This design was run with modified .lib files in place of the original ASAP7 PDK's. Gate delays, capacitances and power were changed (see the excerpt below), so these are not the results of the original ASAP7. The PDK's .lef, .gds and wire RC files are unchanged.

**src/rtl/reg_select_scoreboard_if.sv**
```systemverilog
// Bundle between the control sequencer (master) and the register select/scoreboard unit (slave).
interface reg_select_scoreboard_if #(
   parameter int unsigned NUM_REGS = 16,
   parameter int unsigned REG_W    = 4,
   parameter int unsigned IR_W     = 32
);
   logic                ir_load;
   logic [IR_W-1:0]     ir_in;
   logic                gra;
   logic                grb;
   logic                grc;
   logic                r_in_req;
   logic                r_out_req;
   logic                ba_out;
   logic                issue;
   logic                wb_valid;
   logic [REG_W-1:0]    wb_reg;
   logic [NUM_REGS-1:0] r_in;
   logic [NUM_REGS-1:0] r_out;
   logic [REG_W-1:0]    sel_reg;
   logic [NUM_REGS-1:0] busy;
   logic                stall;
   logic                ba_zero;

   modport master (
      output ir_load, ir_in, gra, grb, grc, r_in_req, r_out_req, ba_out, issue, wb_valid, wb_reg,
      input  r_in, r_out, sel_reg, busy, stall, ba_zero
   );

   modport slave (
      input  ir_load, ir_in, gra, grb, grc, r_in_req, r_out_req, ba_out, issue, wb_valid, wb_reg,
      output r_in, r_out, sel_reg, busy, stall, ba_zero
   );
endinterface

```
**src/rtl/reg_select_scoreboard.sv**
```systemverilog
// Register select/encode unit with a latched IR and a pending-write scoreboard.
// Optional feature REG_SEL_BA_ZERO_EN: base-address read of R0 yields constant-zero flag.
module reg_select_scoreboard #(
   parameter int unsigned NUM_REGS = 16,
   parameter int unsigned REG_W    = 4,
   parameter int unsigned IR_W     = 32,
   parameter int unsigned OPC_LSB  = 27,
   parameter int unsigned OPC_W    = 5,
   parameter int unsigned RA_LSB   = 23,
   parameter int unsigned RB_LSB   = 19,
   parameter int unsigned RC_LSB   = 15,
   parameter int unsigned JAL_OPC  = 20,
   parameter int unsigned LINK_REG = 8
) (
   input  logic                   clock,
   input  logic                   reset,
   reg_select_scoreboard_if.slave bus
);

   logic [IR_W-1:0]     ir_q, ir_d;
   logic [NUM_REGS-1:0] r_in_q, r_in_d;
   logic [NUM_REGS-1:0] r_out_q, r_out_d;
   logic [NUM_REGS-1:0] busy_q, busy_d;

   logic [OPC_W-1:0]    opc;
   logic [REG_W-1:0]    ra, rb, rc, sel_reg, dest;
   logic [NUM_REGS-1:0] sel_oh;
   logic                is_jal, sel_any, sel_valid, rd, stall;
   logic                unused_ir;

   assign opc       = ir_q[OPC_LSB +: OPC_W];
   assign ra        = ir_q[RA_LSB +: REG_W];
   assign rb        = ir_q[RB_LSB +: REG_W];
   assign rc        = ir_q[RC_LSB +: REG_W];
   assign unused_ir = ^ir_q;
   assign is_jal    = (32'(opc) == JAL_OPC);
   assign dest      = is_jal ? REG_W'(LINK_REG) : ra;

   always_comb begin
      sel_reg = '0;
      if (bus.gra)      sel_reg = ra;
      else if (bus.grb) sel_reg = is_jal ? REG_W'(LINK_REG) : rb;
      else if (bus.grc) sel_reg = rc;
   end

   always_comb begin
      sel_oh = '0;
      for (int unsigned i = 0; i < NUM_REGS; i++) begin
         sel_oh[i] = (32'(sel_reg) == i);
      end
   end

   assign sel_any   = bus.gra | bus.grb | bus.grc;
   assign sel_valid = sel_any && (32'(sel_reg) < NUM_REGS);

`ifdef REG_SEL_BA_ZERO_EN
   logic ba_r0;
   logic ba_zero_q, ba_zero_d;

   // R0 base reads are satisfied by the zero flag, so they neither strobe nor busy-check R0.
   assign ba_r0     = bus.ba_out && sel_any && (sel_reg == '0);
   assign rd        = bus.r_out_req | (bus.ba_out & ~ba_r0);
   assign ba_zero_d = ba_r0;

   always_ff @(posedge clock) begin
      if (reset) ba_zero_q <= 1'b0;
      else       ba_zero_q <= ba_zero_d;
   end

   assign bus.ba_zero = ba_zero_q;
`else
   assign rd          = bus.r_out_req | bus.ba_out;
   assign bus.ba_zero = 1'b0;
`endif

   assign stall = rd && sel_valid && (|(busy_q & sel_oh));

   always_comb begin
      ir_d    = bus.ir_load ? bus.ir_in : ir_q;
      r_in_d  = (bus.r_in_req && sel_valid) ? sel_oh : '0;
      r_out_d = (rd && sel_valid && !stall) ? sel_oh : '0;
   end

   // Issue uses the pre-load IR, and a set beats a retire on the same register.
   always_comb begin
      busy_d = busy_q;
      for (int unsigned i = 0; i < NUM_REGS; i++) begin
         if (bus.issue && (32'(dest) == i))          busy_d[i] = 1'b1;
         else if (bus.wb_valid && (32'(bus.wb_reg) == i)) busy_d[i] = 1'b0;
      end
   end

   always_ff @(posedge clock) begin
      if (reset) begin
         ir_q    <= '0;
         r_in_q  <= '0;
         r_out_q <= '0;
         busy_q  <= '0;
      end else begin
         ir_q    <= ir_d;
         r_in_q  <= r_in_d;
         r_out_q <= r_out_d;
         busy_q  <= busy_d;
      end
   end

   assign bus.r_in    = r_in_q;
   assign bus.r_out   = r_out_q;
   assign bus.busy    = busy_q;
   assign bus.sel_reg = sel_reg;
   assign bus.stall   = stall;

endmodule

```
**src/flat_wrapper.sv**
```systemverilog
// flat-port wrapper written by rule: the top's interface ports become plain ports
module reg_select_scoreboard_flat 
#(
   parameter int unsigned NUM_REGS = 16,
   parameter int unsigned REG_W    = 4,
   parameter int unsigned IR_W     = 32,
   parameter int unsigned OPC_LSB  = 27,
   parameter int unsigned OPC_W    = 5,
   parameter int unsigned RA_LSB   = 23,
   parameter int unsigned RB_LSB   = 19,
   parameter int unsigned RC_LSB   = 15,
   parameter int unsigned JAL_OPC  = 20,
   parameter int unsigned LINK_REG = 8
)
  (clock, reset, bus_ir_load, bus_ir_in, bus_gra, bus_grb, bus_grc, bus_r_in_req, bus_r_out_req, bus_ba_out, bus_issue, bus_wb_valid, bus_wb_reg, bus_r_in, bus_r_out, bus_sel_reg, bus_busy, bus_stall, bus_ba_zero);
  reg_select_scoreboard_if #(.NUM_REGS(NUM_REGS), .REG_W(REG_W), .IR_W(IR_W)) bus_i ();
  input  logic clock;
  input  logic reset;
  input wire logic [$bits(bus_i.ir_load)-1:0] bus_ir_load;
  input wire logic [$bits(bus_i.ir_in)-1:0] bus_ir_in;
  input wire logic [$bits(bus_i.gra)-1:0] bus_gra;
  input wire logic [$bits(bus_i.grb)-1:0] bus_grb;
  input wire logic [$bits(bus_i.grc)-1:0] bus_grc;
  input wire logic [$bits(bus_i.r_in_req)-1:0] bus_r_in_req;
  input wire logic [$bits(bus_i.r_out_req)-1:0] bus_r_out_req;
  input wire logic [$bits(bus_i.ba_out)-1:0] bus_ba_out;
  input wire logic [$bits(bus_i.issue)-1:0] bus_issue;
  input wire logic [$bits(bus_i.wb_valid)-1:0] bus_wb_valid;
  input wire logic [$bits(bus_i.wb_reg)-1:0] bus_wb_reg;
  output wire logic [$bits(bus_i.r_in)-1:0] bus_r_in;
  output wire logic [$bits(bus_i.r_out)-1:0] bus_r_out;
  output wire logic [$bits(bus_i.sel_reg)-1:0] bus_sel_reg;
  output wire logic [$bits(bus_i.busy)-1:0] bus_busy;
  output wire logic [$bits(bus_i.stall)-1:0] bus_stall;
  output wire logic [$bits(bus_i.ba_zero)-1:0] bus_ba_zero;
  assign bus_i.ir_load = bus_ir_load;
  assign bus_i.ir_in = bus_ir_in;
  assign bus_i.gra = bus_gra;
  assign bus_i.grb = bus_grb;
  assign bus_i.grc = bus_grc;
  assign bus_i.r_in_req = bus_r_in_req;
  assign bus_i.r_out_req = bus_r_out_req;
  assign bus_i.ba_out = bus_ba_out;
  assign bus_i.issue = bus_issue;
  assign bus_i.wb_valid = bus_wb_valid;
  assign bus_i.wb_reg = bus_wb_reg;
  assign bus_r_in = bus_i.r_in;
  assign bus_r_out = bus_i.r_out;
  assign bus_sel_reg = bus_i.sel_reg;
  assign bus_busy = bus_i.busy;
  assign bus_stall = bus_i.stall;
  assign bus_ba_zero = bus_i.ba_zero;
  reg_select_scoreboard #(.NUM_REGS(NUM_REGS), .REG_W(REG_W), .IR_W(IR_W), .OPC_LSB(OPC_LSB), .OPC_W(OPC_W), .RA_LSB(RA_LSB), .RB_LSB(RB_LSB), .RC_LSB(RC_LSB), .JAL_OPC(JAL_OPC), .LINK_REG(LINK_REG)) u_core (.clock(clock), .reset(reset), .bus(bus_i));
endmodule
```
**config.mk**
```make
export PLATFORM = asap7
export DESIGN_NAME = reg_select_scoreboard_flat
export DESIGN_NICKNAME = d
export VERILOG_FILES = /design/src/rtl/reg_select_scoreboard_if.sv /design/src/rtl/reg_select_scoreboard.sv /design/src/flat_wrapper.sv
export SDC_FILE = /design/constraint.sdc
export NUM_CORES = 1
export LEC_CHECK = 0
export ABC_AREA = 1
export BUFFER_PORTS_ARGS = -buffer_cell BUFx2_ASAP7_75t_R
export CORE_MARGIN = 1
export CORE_UTILIZATION = 60
export CORNER = TC
export CTS_BUF_LIST = BUFx4_ASAP7_75t_R
export CTS_CLUSTER_DIAMETER = 40
export CTS_CLUSTER_SIZE = 30
export DETAILED_ROUTE_END_ITERATION = 6
export GPL_TIMING_DRIVEN = 0
export PLACE_DENSITY_LB_ADDON = 0.2
export SETUP_SLACK_MARGIN = 30.0
export SYNTH_ARGS = -nofsm -noshare
export SYNTH_HDL_FRONTEND = slang
export SYNTH_SLANG_ARGS = --single-unit
export TC_NLDM_LIB_FILES = /design/modified/asap7sc7p5t_AO_RVT_TT_nldm_211120.lib /design/modified/asap7sc7p5t_INVBUF_RVT_TT_nldm_220122.lib /design/modified/asap7sc7p5t_OA_RVT_TT_nldm_211120.lib /design/modified/asap7sc7p5t_SIMPLE_RVT_TT_nldm_211120.lib /design/modified/asap7sc7p5t_SEQ_RVT_TT_nldm_220123.lib
```
**constraint.sdc**
```tcl
# times in ps, capacitances in fF
create_clock -name clock -period 820 [get_ports clock]
set_clock_uncertainty 10 [all_clocks]
set_input_delay 82 -clock clock [delete_from_list [all_inputs] [get_ports clock]]
set_output_delay 82 -clock clock [all_outputs]
set_load 1 [all_outputs]
```
**asap7_excerpts/config.mk**
```make
# From asap7/config.mk (excerpt)
# A value set with ?= is a default, which the design's own settings replace.
export DONT_USE_CELLS          = *x1p*_ASAP7* *xp*_ASAP7*
export DONT_USE_CELLS          += SDF* ICG*
export PLACE_DENSITY ?= 0.60
export MIN_ROUTING_LAYER       ?= M2
export MIN_CLK_ROUTING_LAYER   ?= M4
export MAX_ROUTING_LAYER       ?= M7
```
**asap7_excerpts/tech.lef**
```lef
# From asap7/lef/asap7_tech_1x_201209.lef (excerpt)
LAYER M1
  TYPE ROUTING ;
  DIRECTION VERTICAL ;
  PITCH 0.036 ;
  WIDTH 0.018 ;
END M1
LAYER M2
  TYPE ROUTING ;
  DIRECTION HORIZONTAL ;
  WIDTH 0.018 ;
  PITCH 0.045 0.036 ;
END M2
LAYER M3
  TYPE ROUTING ;
  DIRECTION VERTICAL ;
  PITCH 0.036 ;
  WIDTH 0.018 ;
END M3
LAYER M4
  TYPE ROUTING ;
  DIRECTION HORIZONTAL ;
  PITCH 0.048 ;
  WIDTH 0.024 ;
END M4
LAYER M5
  TYPE ROUTING ;
  DIRECTION VERTICAL ;
  PITCH 0.048 ;
  WIDTH 0.024 ;
END M5
LAYER M6
  TYPE ROUTING ;
  DIRECTION HORIZONTAL ;
  PITCH 0.064 ;
  WIDTH 0.032 ;
END M6
LAYER M7
  TYPE ROUTING ;
  DIRECTION VERTICAL ;
  PITCH 0.064 ;
  WIDTH 0.032 ;
  TYPE ROUTING ;
  DIRECTION VERTICAL ;
END M7
# From asap7/lef/asap7sc7p5t_28_R_1x_220121a.lef (excerpt)
SITE asap7sc7p5t
  CLASS CORE ;
  SIZE 0.054 BY 0.270 ;
END asap7sc7p5t
```
**asap7_excerpts/setRC.tcl**
```tcl
# From asap7/setRC.tcl (excerpt)
# kohm/um and fF/um, for estimates until the routed wires are extracted.
set_layer_rc -layer M2 -resistance 4.62311E-02 -capacitance 1.84542E-01
set_layer_rc -layer M3 -resistance 3.63251E-02 -capacitance 1.53955E-01
set_layer_rc -layer M4 -resistance 2.03083E-02 -capacitance 1.89434E-01
set_layer_rc -layer M5 -resistance 1.93005E-02 -capacitance 1.71593E-01
set_layer_rc -layer M6 -resistance 1.18619E-02 -capacitance 1.76146E-01
set_layer_rc -layer M7 -resistance 1.25311E-02 -capacitance 1.47030E-01
set_wire_rc -signal -resistance 3.23151E-02 -capacitance 1.73323E-01
set_wire_rc -clock -resistance 5.13971E-02 -capacitance 1.44549E-01
```
**asap7_excerpts/modified/cells.lib**
```liberty
/* modified .lib (not the original values) */
/* An excerpt, not the whole library; the values are the modified ones that the flow read. It holds,
   for a selection of cell families, the type with the most instances after synthesis (run 1). It
   also covers part of the worst setup path after layout (run 1). Some of that path's arcs have
   their delay table, with only the index points near the path's slews and loads. Further tables are
   examples, with their first few index points only. Units and nominal conditions, the same in each
   file, are given once. Other cells, attributes and tables are omitted. */
/* /design/modified/asap7sc7p5t_AO_RVT_TT_nldm_211120.lib (modified) */
library (asap7sc7p5t_AO_RVT_TT_nldm_211120) {
  delay_model : table_lookup;
  capacitive_load_unit (1,ff);
  leakage_power_unit : "1pW";
  time_unit : "1ps";
  voltage_unit : "1V";
  input_threshold_pct_fall : 50;
  input_threshold_pct_rise : 50;
  nom_voltage : 0.7;
  output_threshold_pct_fall : 50;
  output_threshold_pct_rise : 50;
  slew_lower_threshold_pct_fall : 10;
  slew_lower_threshold_pct_rise : 10;
  slew_upper_threshold_pct_fall : 90;
  slew_upper_threshold_pct_rise : 90;
  lu_table_template (delay_template_7x7_x1) {
    variable_1 : input_net_transition;
    variable_2 : total_output_net_capacitance;
  }
  cell (AOI21x1_ASAP7_75t_R) {
    area : 0.11664;
    leakage_power () {
      value : 63.4795;
    }
    pin (Y) {
      direction : output;
      function : "(!A1 * !B) + (!A2 * !B)";
      timing () {
        related_pin : "A2";
        timing_sense : negative_unate;
        timing_type : combinational;
        cell_rise (delay_template_7x7_x1) {
          index_1 ("5, 10, 20, 40, 80");
          index_2 ("0.36, 0.72, 1.44, 2.88, 5.76");
          values ( \
            "9.16892, 10.6635, 13.6058, 19.4315, 31.0398", \
            "10.6132, 12.0897, 15.0682, 20.9006, 32.5303", \
            "12.9679, 14.681, 17.8565, 23.7299, 35.3545", \
            "16.3013, 18.3835, 22.2103, 28.9524, 40.8936", \
            "20.8463, 23.6311, 28.409, 36.8643, 50.9219" \
          );
        }
      }
    }
    pin (A1) {
      direction : input;
      capacitance : 1.12365;
    }
    pin (A2) {
      direction : input;
      capacitance : 0.972922;
    }
    pin (B) {
      direction : input;
      capacitance : 1.14571;
    }
  }
}
/* /design/modified/asap7sc7p5t_INVBUF_RVT_TT_nldm_220122.lib (modified) */
library (asap7sc7p5t_INVBUF_RVT_TT_nldm_211120) {
  lu_table_template (delay_template_7x7_x1) {
    variable_1 : input_net_transition;
    variable_2 : total_output_net_capacitance;
  }
  power_lut_template (power_template_7x7_x1) {
    variable_1 : input_transition_time;
    variable_2 : total_output_net_capacitance;
  }
  cell (BUFx2_ASAP7_75t_R) {
    area : 0.0729;
    leakage_power () {
      value : 95.4982;
    }
    pin (Y) {
      direction : output;
      function : "A";
      timing () {
        related_pin : "A";
        timing_sense : positive_unate;
        timing_type : combinational;
        cell_rise (delay_template_7x7_x1) {
          index_1 ("10, 20");
          index_2 ("1.44, 2.88");
          values ( \
            "29.5436, 34.6683", \
            "34.644, 39.8034" \
          );
        }
      }
    }
    pin (A) {
      direction : input;
      capacitance : 0.486194;
    }
  }
  cell (INVx1_ASAP7_75t_R) {
    area : 0.04374;
    leakage_power () {
      value : 38.8807;
    }
    pin (Y) {
      direction : output;
      function : "!A";
      timing () {
        related_pin : "A";
        timing_sense : negative_unate;
        timing_type : combinational;
        cell_fall (delay_template_7x7_x1) {
          index_1 ("20, 40");
          index_2 ("0.72, 1.44, 2.88");
          values ( \
            "11.7231, 15.5142, 21.346", \
            "15.392, 20.6742, 28.5165" \
          );
        }
      }
      internal_power () {
        related_pin : "A";
        rise_power (power_template_7x7_x1) {
          index_1 ("5, 10");
          index_2 ("0.72, 1.44, 2.88");
          values ( \
            "0.170206, 0.17466, 0.177668", \
            "0.162732, 0.166933, 0.16822" \
          );
        }
      }
    }
    pin (A) {
      direction : input;
      capacitance : 0.619928;
    }
  }
}
/* /design/modified/asap7sc7p5t_OA_RVT_TT_nldm_211120.lib (modified) */
library (asap7sc7p5t_OA_RVT_TT_nldm_211120) {
  lu_table_template (delay_template_7x7_x1) {
    variable_1 : input_net_transition;
    variable_2 : total_output_net_capacitance;
  }
  power_lut_template (power_template_7x7_x1) {
    variable_1 : input_transition_time;
    variable_2 : total_output_net_capacitance;
  }
  cell (OA21x2_ASAP7_75t_R) {
    area : 0.10206;
    leakage_power () {
      value : 104.915;
    }
    pin (Y) {
      direction : output;
      function : "(A1 * B) + (A2 * B)";
      timing () {
        related_pin : "A1";
        timing_sense : positive_unate;
        timing_type : combinational;
        cell_rise (delay_template_7x7_x1) {
          index_1 ("5, 10");
          index_2 ("1.44, 2.88");
          values ( \
            "39.1249, 45.9656", \
            "41.946, 48.782" \
          );
        }
      }
      internal_power () {
        related_pin : "B";
        when : "(!A1 * A2)";
        rise_power (power_template_7x7_x1) {
          index_1 ("5, 10, 20");
          index_2 ("1.44, 2.88");
          values ( \
            "0.173348, 0.181725", \
            "0.169653, 0.177777", \
            "0.165476, 0.169238" \
          );
        }
      }
    }
    pin (A1) {
      direction : input;
      capacitance : 0.521403;
    }
    pin (A2) {
      direction : input;
      capacitance : 0.549798;
    }
    pin (B) {
      direction : input;
      capacitance : 0.538295;
    }
  }
}
/* /design/modified/asap7sc7p5t_SIMPLE_RVT_TT_nldm_211120.lib (modified) */
library (asap7sc7p5t_SIMPLE_RVT_TT_nldm_211120) {
  lu_table_template (delay_template_7x7_x1) {
    variable_1 : input_net_transition;
    variable_2 : total_output_net_capacitance;
  }
  cell (AND2x2_ASAP7_75t_R) {
    area : 0.08748;
    leakage_power () {
      value : 73.3951;
    }
    pin (Y) {
      direction : output;
      function : "(A * B)";
      timing () {
        related_pin : "B";
        timing_sense : positive_unate;
        timing_type : combinational;
        cell_rise (delay_template_7x7_x1) {
          index_1 ("80, 160");
          index_2 ("1.44, 2.88");
          values ( \
            "50.2954, 55.4841", \
            "62.7, 68.1741" \
          );
        }
      }
    }
    pin (A) {
      direction : input;
      capacitance : 0.352828;
    }
    pin (B) {
      direction : input;
      capacitance : 0.384215;
    }
  }
  cell (NAND2x1_ASAP7_75t_R) {
    area : 0.08748;
    leakage_power () {
      value : 43.793;
    }
    pin (Y) {
      direction : output;
      function : "(!A) + (!B)";
      timing () {
        related_pin : "A";
        timing_sense : negative_unate;
        timing_type : combinational;
        cell_rise (delay_template_7x7_x1) {
          index_1 ("5, 10, 20");
          index_2 ("0.72, 1.44");
          values ( \
            "19.5089, 25.0816", \
            "22.7339, 28.4895", \
            "29.6113, 35.2585" \
          );
        }
      }
    }
    pin (A) {
      direction : input;
      capacitance : 0.70303;
    }
    pin (B) {
      direction : input;
      capacitance : 0.703135;
    }
  }
  cell (NOR2x1_ASAP7_75t_R) {
    area : 0.08748;
    leakage_power () {
      value : 43.4933;
    }
    pin (Y) {
      direction : output;
      function : "(!A * !B)";
    }
    pin (A) {
      direction : input;
      capacitance : 0.981333;
    }
    pin (B) {
      direction : input;
      capacitance : 0.996836;
    }
  }
  cell (NOR3x1_ASAP7_75t_R) {
    area : 0.16038;
    pin (Y) {
      direction : output;
      function : "(!A * !B * !C)";
      timing () {
        related_pin : "A";
        timing_sense : negative_unate;
        timing_type : combinational;
        cell_rise (delay_template_7x7_x1) {
          index_1 ("20, 40");
          index_2 ("0.72, 1.44");
          values ( \
            "14.0685, 17.9175", \
            "17.5785, 22.3604" \
          );
        }
      }
    }
    pin (A) {
      direction : input;
      capacitance : 1.28952;
    }
    pin (B) {
      direction : input;
      capacitance : 1.25265;
    }
    pin (C) {
      direction : input;
      capacitance : 1.2105;
    }
  }
  cell (OR4x1_ASAP7_75t_R) {
    area : 0.10206;
    leakage_power () {
      value : 62.1788;
    }
    pin (Y) {
      direction : output;
      function : "(A) + (B) + (C) + (D)";
      timing () {
        related_pin : "A";
        timing_sense : positive_unate;
        timing_type : combinational;
        cell_rise (delay_template_7x7_x1) {
          index_1 ("5, 10, 20");
          index_2 ("0.72, 1.44");
          values ( \
            "15.251, 18.7153", \
            "17.1663, 20.6141", \
            "20.4601, 23.91" \
          );
        }
      }
    }
    pin (A) {
      direction : input;
      capacitance : 0.447131;
    }
    pin (B) {
      direction : input;
      capacitance : 0.413891;
    }
    pin (C) {
      direction : input;
      capacitance : 0.410833;
    }
    pin (D) {
      direction : input;
      capacitance : 0.425424;
    }
  }
  cell (TIELOx1_ASAP7_75t_R) {
    area : 0.04374;
    leakage_power () {
      value : 1.05958;
    }
    pin (L) {
      direction : output;
      function : "0";
    }
  }
}
/* /design/modified/asap7sc7p5t_SEQ_RVT_TT_nldm_220123.lib (modified) */
library (asap7sc7p5t_SEQ_RVT_TT_nldm_220123) {
  lu_table_template (delay_template_7x7) {
    variable_1 : input_net_transition;
    variable_2 : total_output_net_capacitance;
  }
  power_lut_template (passive_power_template_7x1) {
    variable_1 : input_transition_time;
  }
  cell (DFFHQNx1_ASAP7_75t_R) {
    area : 0.2916;
    leakage_power () {
      value : 163.113;
    }
    pin (QN) {
      direction : output;
      function : "IQN";
      timing () {
        related_pin : "CLK";
        timing_sense : non_unate;
        timing_type : rising_edge;
        cell_rise (delay_template_7x7) {
          index_1 ("20, 40");
          index_2 ("0.72, 1.44, 2.88");
          values ( \
            "57.0566, 62.4243, 71.1553", \
            "62.9974, 68.3676, 77.1048" \
          );
        }
      }
    }
    pin (CLK) {
      direction : input;
      capacitance : 0.446252;
      internal_power () {
        when : "(!D * !QN)";
        fall_power (passive_power_template_7x1) {
          index_1 ("5, 10, 20");
          values ( \
            "0.642697, 0.638854, 0.632247" \
          );
        }
      }
    }
    pin (D) {
      direction : input;
      capacitance : 0.525293;
    }
    ff (IQN,IQNN) {
      clocked_on : "CLK";
      next_state : "!D";
    }
  }
}
```
Results with the modified .lib:
# == Word-level counts from Yosys, hierarchy flattened ==
# Index checks and enable logic that the tools add are counted.
# classes
add_sub_neg,0
multipliers,0
div_mod_pow,0
magnitude_cmp,0
eq_ne,46
shift,0
n_mux,37
bitwise_logic,6
n_reduce_logical,59
# ops
cell,count
$eq 4x4->1 const B,24
$eq 4x3->1 const B,12
$logic_and 1x1->1,36
$mux 1,32
$reduce_bool 2->1,16
$eq 4x2->1 const B,6
$mux 4,5
$and 16x16->16,1
$reduce_or 16->1,1
$eq 4x1->1 const B,3
$logic_not 4->1,3
$eq 5x5->1 const B,1
$reduce_or 2->1,2
$or 1x1->1,3
$not 1->1,2
$logic_not 1->1,1
# totals
reg_bits,80
latch_bits,0
ramBits,0
romBits,0
inputBits,47
out_inout_bits,54
wordCells,167
mem_count,0

# == Longest topological paths before layout ==
# Gate-level depths: netlist (run 1).
# depth
word_depth,12
mapped_depth,16
depth_no_buf,15

# == Least setup slack after synthesis (run 1) ==
# No wires, ideal clock.
# synth_timing
path_kind,input to output
start,input bus_gra
end,output bus_stall
t_arrival_ps,449.7
required_time_ps,728.0
slack_ps,278.3
cell_stages,13
path_buffers,1
cell_sequence,BUFx3 INVx3 NOR2x1 AOI21x1 INVx2 AOI21x1 INVx3 NOR3x1 NOR2x1 NAND2x1 NOR2x1 NAND2x2 AND2x2
# synth_via
elab_chain_cells,5
elab_cells_between_ends,23
cone_classes,15 x eq/ne; 1 x mux; 3 x bitwise; 4 x reduce/logical
# synth_lines
element,line_no,source
"start, declared",flat_wrapper.sv:21,input wire logic [$bits(bus_i.gra)-1:0] bus_gra;
$mux 4 (*),reg_select_scoreboard.sv:41,if (bus.gra) sel_reg = ra;
named net bus_sel_reg[2],flat_wrapper.sv:32,output wire logic [$bits(bus_i.sel_reg)-1:0] bus_sel_reg;
"$eq 4x1->1, or another cell as far along",reg_select_scoreboard.sv:49,sel_oh[i] = (32'(sel_reg) == i);
$and 16x16->16 (*),reg_select_scoreboard.sv:76,assign stall = rd && sel_valid && (|(busy_q & sel_oh));
$reduce_or 16->1 (*),reg_select_scoreboard.sv:76,
$logic_and 1x1->1 (*),reg_select_scoreboard.sv:76,
"end, declared",flat_wrapper.sv:34,output wire logic [$bits(bus_i.stall)-1:0] bus_stall;
# Mark *: on every way through the listed nets, which the timed path passes. The rest lies on a longest branch.

# == Worst setup path in the final report (run 1) ==
# layout_timing
start,register u_core.ir_q[31]
end,output bus_stall
# layout_via
elab_chain_cells,8
elab_cells_between_ends,23
cone_classes,16 x eq/ne; 3 x mux; 1 x bitwise; 3 x reduce/logical
# layout_lines
element,line_no,source
"start, declared",reg_select_scoreboard.sv:20,"logic [IR_W-1:0] ir_q, ir_d;"
"start signal, assigned",reg_select_scoreboard.sv:100,ir_q <= ir_d;
$eq 5x5->1 (*),reg_select_scoreboard.sv:36,assign is_jal = (32'(opc) == JAL_OPC);
$mux 4 (*) (2 in series),reg_select_scoreboard.sv:42,else if (bus.grb) sel_reg = is_jal ? REG_W'(LINK_REG) : rb;
$mux 4 (*),reg_select_scoreboard.sv:41,
"$eq 4x1->1, or another cell as far along",reg_select_scoreboard.sv:49,
$and 16x16->16 (*),reg_select_scoreboard.sv:76,
$reduce_or 16->1 (*),reg_select_scoreboard.sv:76,
$logic_and 1x1->1 (*),reg_select_scoreboard.sv:76,
# Mark *: on every way between the ends. The rest lies on a longest branch, timed or not.

# == Use of the excerpt's cells after synthesis (run 1) ==
# synth_cells_by_type
cell_type,count,total_area_um2
INVx1,88,3.849
DFFHQNx1,65,18.954
OA21x2,59,6.022
NOR2x1,41,3.587
NOR3x1,24,3.849
NAND2x1,21,1.837
AND2x2,20,1.750
AOI21x1,18,2.100
BUFx2,10,0.729
OR4x1,2,0.204
TIELOx1,1,0.044
other types (11),46,6.269
total,395,49.193

# == Slew, load and delay along the final worst setup path (run 1) ==
# With extracted wires. A load is pins plus wire; the timer also models wire resistance, so a delay can differ from the table's value at that load.
# layout_launch
path_kind,register to output
launch_clock_arrival_ps,99.1
# layout_path_arcs
cell_type,pins,edge_in_out,wire_delay_in_ps,in_slew_ps,load_cap_fF,arc_delay_ps
DFFHQNx1,CLK -> QN,rise -> rise,0.0,31.9,2.47,72.1
NOR3x1,C -> Y,rise -> fall,0.2,37.4,5.03,41.0
AOI21x1,A2 -> Y,fall -> rise,0.6,52.3,0.67,19.7
INVx1,A -> Y,rise -> fall,0.0,20.8,1.12,14.0
AOI21x1,A2 -> Y,fall -> rise,0.1,14.9,3.24,23.6
INVx1,A -> Y,rise -> fall,0.3,37.6,2.05,23.2
AOI21x1,A2 -> Y,fall -> rise,0.1,26.7,4.51,32.0
INVx2,A -> Y,rise -> fall,0.2,53.7,5.79,30.9
NOR3x1,A -> Y,fall -> rise,1.0,37.3,0.98,18.8
NOR2x1,A -> Y,rise -> fall,0.1,24.9,0.80,16.4
NAND2x1,A -> Y,fall -> rise,0.1,15.6,1.00,28.8
NOR2x1,A -> Y,rise -> fall,0.1,31.2,1.59,21.8
NAND2x2,A -> Y,fall -> rise,0.2,22.6,11.44,68.5
AND2x2,B -> Y,rise -> rise,2.3,111.9,0.55,52.0
BUFx2,A -> Y,rise -> rise,0.0,15.9,1.14,31.5
# layout_capture
t_arrival_ps,598.6
required_time_ps,728.0
slack_ps,129.4

Results with the modified .lib:
==> results of run 1 <==
## power groups by stage
stage	Clock (mW)	Combinational [mW]	Sequential, mW
floorplan	0	0.0291	0.115
global placement	0	0.0361	0.115
detailed placement	0	0.0366	0.115
CTS	0.0526	0.0367	0.110
global route	0.0553	0.0383	0.110
finish	0.0523	0.0364	0.110
## kinds of logic after synthesis
family	count (synthesis)
and+or+nand+nor	136
buffers and inverters	112
AOI/OAI and AO/OA	81
DFF	65
other	1
## cell type report
type                    instances  area (sq um)
flip-flops and latches         65          19.0
fillers                       483          22.0
tie cells                       1        0.0437
plain buffers                  12          1.08
well taps                      66          1.92
clock buffers                  10          1.02
clock inverters                 5         0.277
inverters                     100          4.61
repair buffers                 82          5.98
multi-input cells             217          24.5
## metrics by stage
step / cell area [sq um] / cells / utilization, % / power, mW / hold slack [ps]
2_1_floorplan: 49.2 / 395 / - / 0.144 / 79.9
3_3_place_gp: 57.1 / 543 / 71.1 / 0.151 / 82.2
3_5_place_dp: 57.1 / 543 / 71.1 / 0.151 / 83.4
4_1_cts: 58.4 / 558 / 72.7 / 0.199 / 18.1
5_1_grt: 58.4 / 558 / 72.7 / 0.204 / 15.5
6_report: 58.4 / 558 / 72.7 / 0.199 / 19.1
## final timing paths
path              cells after the start  slack [ps]            start             endpoint
setup / recovery                     14         129  u_core.ir_q[31]            bus_stall
hold / removal                        2          19    bus_ir_in[30]      u_core.ir_q[30]
setup reg to reg                     14         298  u_core.ir_q[31]  u_core.bus.r_out[7]
hold reg to reg                       2          83  u_core.ir_q[20]      u_core.ir_q[20]
## sequential cells by signal, indices dropped and copies added (netlist names)
| name | flops |
|---|---|
| u_core.bus.busy | 16 |
| u_core.bus.r_out | 16 |
| u_core.ir_q | 17 |
| u_core.bus.r_in | 16 |
## per-layer routing
| layer | routed length, microns | GRT usage (%) |
|---|---|---|
| M2 | 297 | 16.9 |
| M3 | 399 | 17.8 |
| M4 | 68 | 3.42 |
| M5 | 37 | 3.62 |
| M6 | 0 | 0 |
| M7 | 0 | 0 |
## cell usage after synthesis, types with 8 or more instances
cell	count	area (sq um)
INVx1	88	3.85
NAND2x1	21	1.84
DFFHQNx1	65	19.0
NOR3x2	10	2.92
NOR3x1	24	3.85
INVx2	8	0.467
OA21x2	59	6.02
NOR2x1	41	3.59
BUFx2	10	0.729
AOI21x1	18	2.10
AND3x1	10	0.875
AND2x2	20	1.75
==> flow_metrics.tcl, run 1 <==
set metrics [dict create \
    drc 0 \
    grt_pass1_wl_microns 1340 \
    synth_nets 442 \
    outcome "finished, final reports clean" \
    grt_overflow 0 \
    die_x_microns 11.1 \
    wl_per_cell_microns 1.44 \
    path_delay_family "simple AND/OR/NAND/NOR gates" \
    grtUsageTotal_pct 8.55 \
    die-area_sq_um 122 \
    comb_power_share_pct 18.3 \
    synth_xor_area_share_pct 0 \
    crit_chain "NOR3x1, AOI21x1, INVx1, AOI21x1, INVx1, AOI21x1, INVx2, NOR3x1, NOR2x1, NAND2x1, NOR2x1, NAND2x2, AND2x2, BUFx2" \
    synth_comb_area_leader "simple AND/OR/NAND/NOR gates" \
    rsz0062_at_grt "false" \
    firstDrtPassIters 4 \
    fin_crit_ps 691 \
    worst_slack_ps 129 \
    core-area_sq_um 80.4 \
    hold_viol 0 \
    max_freq_mhz 1450 \
    synth_simple_gate_area_share_pct 32.6 \
    clock_path_buffers 2 \
    cts_tree "done" \
    syn2layout_area_growth_pct 18.7 \
    postSynthAreaPerCell_sq_um 0.125 \
    worstPathArrival_ps 599 \
    cp.required_ps 728 \
    port_buffers 82 \
    hpwl_microns 679 \
    p_leak_nw 32.8 \
    synthArstFlopShare_pct 0 \
    preCtsSetupSlack_ps 187 \
    post_cts.repair.setup_buffers 0 \
    gp_congestion 0.531 \
    fin_tns_setup_ps 0 \
    critical_path.endpoint_type "output pin" \
    numCtsBuffers 9 \
    layout_common_cells "92 x BUFx2, 89 x INVx1, 65 x DFFHQNx1" \
    crit_type "reg2out" \
    yosysWarnings 1 \
    ys_seq_area_share_pct 38.5 \
    power_switching_mw 0.0524 \
    vias 3186 \
    grt_max_degree 11 \
    fin_nets 535 \
    syn_inst 395 \
    synth_ff_type "DFFHQNx1" \
    rows 33 \
    drtIter0Drc 46 \
    fin_crit_sh_pct 84.2 \
    synthDistinctLibCells 22 \
    worst_pin_slew_ps 178 \
    ctsResizeCount 0 \
    internal-power_mw 0.146 \
    cp_common_cell "AOI21x1" \
    cts.sinks 65 \
    ios 101 \
    slowest_stage "DFFHQNx1" \
    drv_cap 0 \
    diodes 0 \
    slew_violations 0 \
    cp-start-kind "flip-flop" \
    final_common_cell "BUFx2" \
    start_util_pct 61.2 \
    critical_path.max_fanout 8 \
    synthesis.area_sq_um 49.2 \
    vias_per_cell 5.71 \
    slew_headroom_pct 44.3 \
    setup_viol 0 \
    clk_latency_ps 99 \
    drive_gt1_share_pct 43.5 \
    irDropWorstVdd_mv 1.09 \
    pwr-share-clk_pct 26.3 \
    ant_nets 0 \
    yosys_register_bits 65 \
    root_buffer "BUFx4" \
    clkTransAtPathRegs_ps 32 \
    swShare_pct 26.3 \
    power-per-cell-area_nw_per_um2 3410 \
    cp.buffers_inverters 4 \
    ctsHtreeMaxLevel 3 \
    cts.hold.buffers_added 0 \
    hold_path.class "in2reg" \
    die_y_microns 11.1 \
    p_seq_share_pct 55.4 \
    grt_pass1_vias 3177 \
    cp_slowest_stage_delay_ps 72 \
    totalWireLength_microns 802 \
    synthAdderAreaFrac_pct 0 \
    synth_compound_area_share_pct 17.2 \
]
(Power assumes the default switching activity.)
==> inputs of run 2 (changes only) <==
Settings changed: CORE_UTILIZATION 60 to 50.
Clock period 820 ps to 574 ps, I/O delays scaled along.
Results with the modified .lib:
==> flow_metrics.tcl, run 2 (same netlist as run 1, synthesis figures left out) <==
set metrics [dict create \
    drv_cap 0 \
    crit_type "reg2out" \
    layout_common_cells "108 x BUFx2, 87 x INVx1, 65 x DFFHQNx1" \
    hold_path.class "in2reg" \
    ios 101 \
    ant_nets 0 \
    wirelength_m2_microns 318 \
    worst_pin_slew_ps 180 \
    core-area_sq_um 96.1 \
    final_common_cell "BUFx2" \
    gp_congestion 0.548 \
    grtUsageTotal_pct 7.90 \
    fin_util_pct 63.8 \
    syn2layout_area_growth_pct 24.5 \
    clkTransAtPathRegs_ps 31 \
    worst_slack_ps -14.0 \
    vias_per_cell 5.49 \
    power.total_mw 0.288 \
    grt_pass1_vias 3288 \
    port_buffers 82 \
    drc 0 \
    rr_startpoint "u_core.ir_q[30]" \
    rows 36 \
    crit_start "u_core.ir_q[30]" \
    regMostFlops "u_core.ir_q" \
    drtIter0Drc 31 \
    die_x_microns 11.9 \
    cts.sinks 65 \
    placed_cell_area_sq_um 57.3 \
    outcome "finished, violations left" \
    final_cell_area_sq_um 61.2 \
    whs_ps 9.82 \
    die_y_microns 11.9 \
    slew_violations 0 \
    hold_viol 0 \
    grt_pass1_wl_microns 1420 \
    wl_per_cell_microns 1.44 \
    firstDrtPassIters 3 \
    grt_overflow 0 \
    clock_path_buffers 2 \
    setup_viol 1 \
    violations "negative setup slack" \
    start_util_pct 51.2 \
    drive_gt1_share_pct 47.6 \
    vias 3253 \
    die-area_sq_um 142 \
    fin_crit_ps 588 \
    p_leak_nw 35.1 \
    root_buffer "BUFx4" \
    critical_path.max_fanout 5 \
    cp-start-kind "flip-flop" \
    largest_register_ffs 17 \
    critical_path.endpoint_type "output pin" \
    cts_tree "done" \
    hpwl_microns 696 \
    ctsHtreeMaxLevel 3 \
    power-per-cell-area_nw_per_um2 4700 \
    totalWireLength_microns 854 \
    diodes 0 \
    max_freq_mhz 1700 \
    fin_crit_sh_pct 102 \
    numCtsBuffers 9 \
    rsz0062_at_grt "true" \
    clk_latency_ps 98 \
    preCtsSetupSlack_ps -9.45 \
    worstPathArrival_ps 521 \
    dr_wl_m4_microns 79 \
    cp.required_ps 507 \
    fin_nets 565 \
    wl_m3_microns 411 \
    irDropWorstVdd_mv 1.46 \
    hp-start "reset" \
    grt_max_degree 11 \
    slew_headroom_pct 43.7 \
]
[run 2: cell types whose count changed in the layout (fill, tap and decap cells not counted), sizes merged]
cell | before | now
BUF | 104 | 133
[run 2: routing by layer]
layer	vias to the layer above	part of all wire (%)	track usage (%)
M1	1441	-	-
M2	1610	37	16.0
M3	152	48	15.7
M4	50	9.3	3.59
M5	0	5.2	3.44
M6	0	0	0
M7	-	0	0
[run 2: what timing repair did]
item,in CTS,in global routing
hold buffers,17,0
pin swaps,16,15
setup endpoints to repair,1,1
gates resized for setup,6,2
setup buffers,9,4
endpoints found under the hold margin,17,0
[run 2: through the flow]
step                      setup TNS, ps  cells
after floorplan                       0    395
after global placement            -3.85    549
after detailed placement          -9.45    549
after CTS                         -15.0    589
after global routing              -42.3    593
final                             -14.0    593
[run 2: where the power goes]
group | internal, mW | switching [mW]
combinational | 0.0258 | 0.0322
clock | 0.0303 | 0.0424
sequential | 0.155 | 0.00243
[run 2: layout make-up]
class | instances | area [sq um]
Clock buffer | 9 | 0.919
Sequential cell | 65 | 19.0
Multi-Input combinational cell | 217 | 24.8
Buffer | 12 | 1.08
Inverter | 100 | 4.67
Clock inverter | 5 | 0.292
Tie cell | 1 | 0.0437
Tap cell | 72 | 2.10
Fill cell | 537 | 34.8
Timing Repair Buffer | 112 | 8.43
[run 2: path summary, 6_finish.rpt]
check	slack (ps)	cells past startpoint	endpoint
hold reg to reg	83	2	u_core.ir_q[21]
setup reg to reg	61	16	u_core.bus.r_out[14]
setup / recovery	-14	15	bus_stall
hold / removal	10	3	u_core.ir_q[31]
[run 2: critical path, cell delays in order, from the launching register on]
cell and delay, ps:
DFFHQNx1 64, INVx2 17, NOR3x2 25, AOI21x1 16
INVx1 15, AOI21x1 29, BUFx6f 45, NOR2x2 17
INVx4 16, NOR3x1 18, NOR2x1 16, NAND2x1 30
NOR2x1 22, NAND2x2 27, AND2x2 35, BUFx3 27
==> inputs of run 3 (changes only) <==
==> constraint.sdc (replaced) <==
# times in ps, capacitances in fF
create_clock -name clock -period 574 [get_ports clock]
set_clock_uncertainty 10 [all_clocks]
set_input_delay 28.7 -clock clock [delete_from_list [all_inputs] [get_ports clock]]
set_output_delay 28.7 -clock clock [all_outputs]
set_load 1 [all_outputs]
Results with the modified .lib:
==> flow_metrics.tcl, run 3 (same netlist as run 1, synthesis figures left out) <==
set metrics [dict create \
    syn2layout_area_growth_pct 27.9 \
    comb_power_share_pct 20.9 \
    die_x_microns 11.9 \
    numCtsBuffers 9 \
    drtIter0Drc 31 \
    drive_gt1_share_pct 49.8 \
    internal-power_mw 0.213 \
    worstPathArrival_ps 521 \
    vias_per_cell 5.59 \
    crit_type "reg2out" \
    hpwl_microns 696 \
    power_switching_mw 0.0778 \
    r2r_end "u_core.bus.r_out[14]" \
    wl_per_cell_microns 1.43 \
    min_delay_path_depth 3 \
    cp.required_ps 535 \
    wl_m3_microns 432 \
    start_util_pct 51.2 \
    p_leak_nw 36.2 \
    grtUsageTotal_pct 8.17 \
    r2r_cells 14 \
    hold_path.class "in2reg" \
    worst_pin_slew_ps 180 \
    clock_path_buffers 2 \
    preCtsSetupSlack_ps 41.5 \
    layout_common_cells "131 x BUFx2, 87 x INVx1, 65 x DFFHQNx1" \
    fin_nets 588 \
    outcome "finished, final reports clean" \
    pwr-share-clk_pct 25.0 \
    critical_path.max_fanout 5 \
    vias 3441 \
    rows 36 \
    port_buffers 82 \
    drc 0 \
    fin_crit_ps 560 \
    clkTransAtPathRegs_ps 32 \
    cp-start-kind "flip-flop" \
    gp_congestion 0.548 \
    rr_startpoint "u_core.ir_q[30]" \
    root_buffer "BUFx4" \
    final_common_cell "BUFx2" \
    swShare_pct 26.7 \
    firstDrtPassIters 2 \
    grt_pass1_vias 3435 \
    hp-start "bus_ir_load" \
    ios 101 \
    power-per-cell-area_nw_per_um2 4620 \
    slew_violations 0 \
    ctsHtreeMaxLevel 3 \
    diodes 0 \
    fin_util_pct 65.5 \
    dr_wl_m4_microns 80 \
    drv_cap 0 \
    slew_headroom_pct 43.7 \
    ant_nets 0 \
    die_y_microns 11.9 \
    nFillCells 538 \
    max_freq_mhz 1790 \
    wirelength_m2_microns 320 \
    grt_max_degree 11 \
    grt_overflow 0 \
    holdPathEnd "u_core.ir_q[22]" \
    die-area_sq_um 142 \
    grt_pass1_wl_microns 1470 \
    largest_register_ffs 17 \
    hold_viol 0 \
    worst_slack_ps 14.0 \
    reg2reg_slack_ps 60 \
    clk_latency_ps 98 \
    rsz0062_at_grt "true" \
    critical_path.endpoint_type "output pin" \
    cts.sinks 65 \
    regMostFlops "u_core.ir_q" \
    fin_crit_sh_pct 97.6 \
    core-area_sq_um 96.1 \
    p_seq_share_pct 54.1 \
    irDropWorstVdd_mv 1.47 \
    totalWireLength_microns 881 \
    cts_tree "done" \
    setup_viol 0 \
]
==> run 3: cell types whose count changed in the layout (fill, tap and decap cells not counted) <==
cell / before / now
BUFx2: 108 / 131
==> run 3: cell type report <==
type	instances	area, sq um	area share, %
tap	72	2.10	3.34
buffer	12	1.08	1.71
clock buffer	9	0.919	1.46
timing repair buffer	135	10.1	16.1
multi-input combinational	217	24.8	39.4
clock inverter	5	0.292	0.463
sequential	65	19.0	30.1
tie	1	0.0437	0.0695
inverter	100	4.67	7.42
==> run 3: stage by stage <==
step / total power, mW / cell area [sq um] / hold slack [ps] / TNS, ps / instances
global route: 0.299 / 62.9 / 5.23 / -14.0 / 616
floorplan: 0.205 / 49.2 / 46.6 / 0 / 395
finish: 0.291 / 62.9 / 8.22 / 0 / 616
global placement: 0.216 / 57.3 / 74.2 / 0 / 549
CTS: 0.291 / 62.5 / 5.80 / 0 / 612
detailed placement: 0.216 / 57.3 / 74.5 / 0 / 549
==> run 3: worst max-delay path by stage <==
stage	from	endpoint	slack [ps]	cells past startpoint
floorplan	u_core.ir_q[31]	u_core.bus.r_out[10]	97	14
global placement	u_core.ir_q[31]	bus_stall	47	14
detailed placement	u_core.ir_q[31]	bus_stall	42	14
CTS	u_core.ir_q[29]	bus_stall	14	12
global route	u_core.ir_q[31]	bus_stall	-14	14
finish	u_core.ir_q[30]	bus_stall	14	15
==> run 3: repair_timing <==
action / in CTS / in global routing
cloned: 0 / 0
setup buffers: 9 / 4
pin swaps: 16 / 15
endpoints found under the hold margin: 21 / 0
hold buffers: 40 / 0
gates resized for setup: 6 / 2
setup endpoints to repair: 1 / 1
==> run 3: power by group through the flow <==
stage | clock (mW) | sequential [mW] | combinational [mW]
after floorplan | 0 | 0.164 | 0.0415
after global placement | 0 | 0.164 | 0.0519
after detailed placement | 0 | 0.164 | 0.0524
after CTS | 0.0736 | 0.157 | 0.0597
after global routing | 0.0778 | 0.158 | 0.0638
final | 0.0727 | 0.157 | 0.0608
==> run 3: worst max-delay path: stages (launching register included) <==
cell	delay, ps
DFFHQNx1	64
INVx2	17
NOR3x2	25
AOI21x1	16
INVx1	15
AOI21x1	29
BUFx6f	45
NOR2x2	17
INVx4	16
NOR3x1	19
NOR2x1	16
NAND2x1	29
NOR2x1	22
NAND2x2	27
AND2x2	35
BUFx3	27
==> run 3: routing by layer <==
layer | vias to the layer above | GRT usage [%] | part of all wire (%)
M7 | - | 0 | 0
M6 | 0 | 0 | 0
M5 | 0 | 3.56 | 5.2
M4 | 52 | 3.59 | 9.1
M3 | 157 | 16.5 | 49
M2 | 1745 | 16.3 | 36
M1 | 1487 | - | -
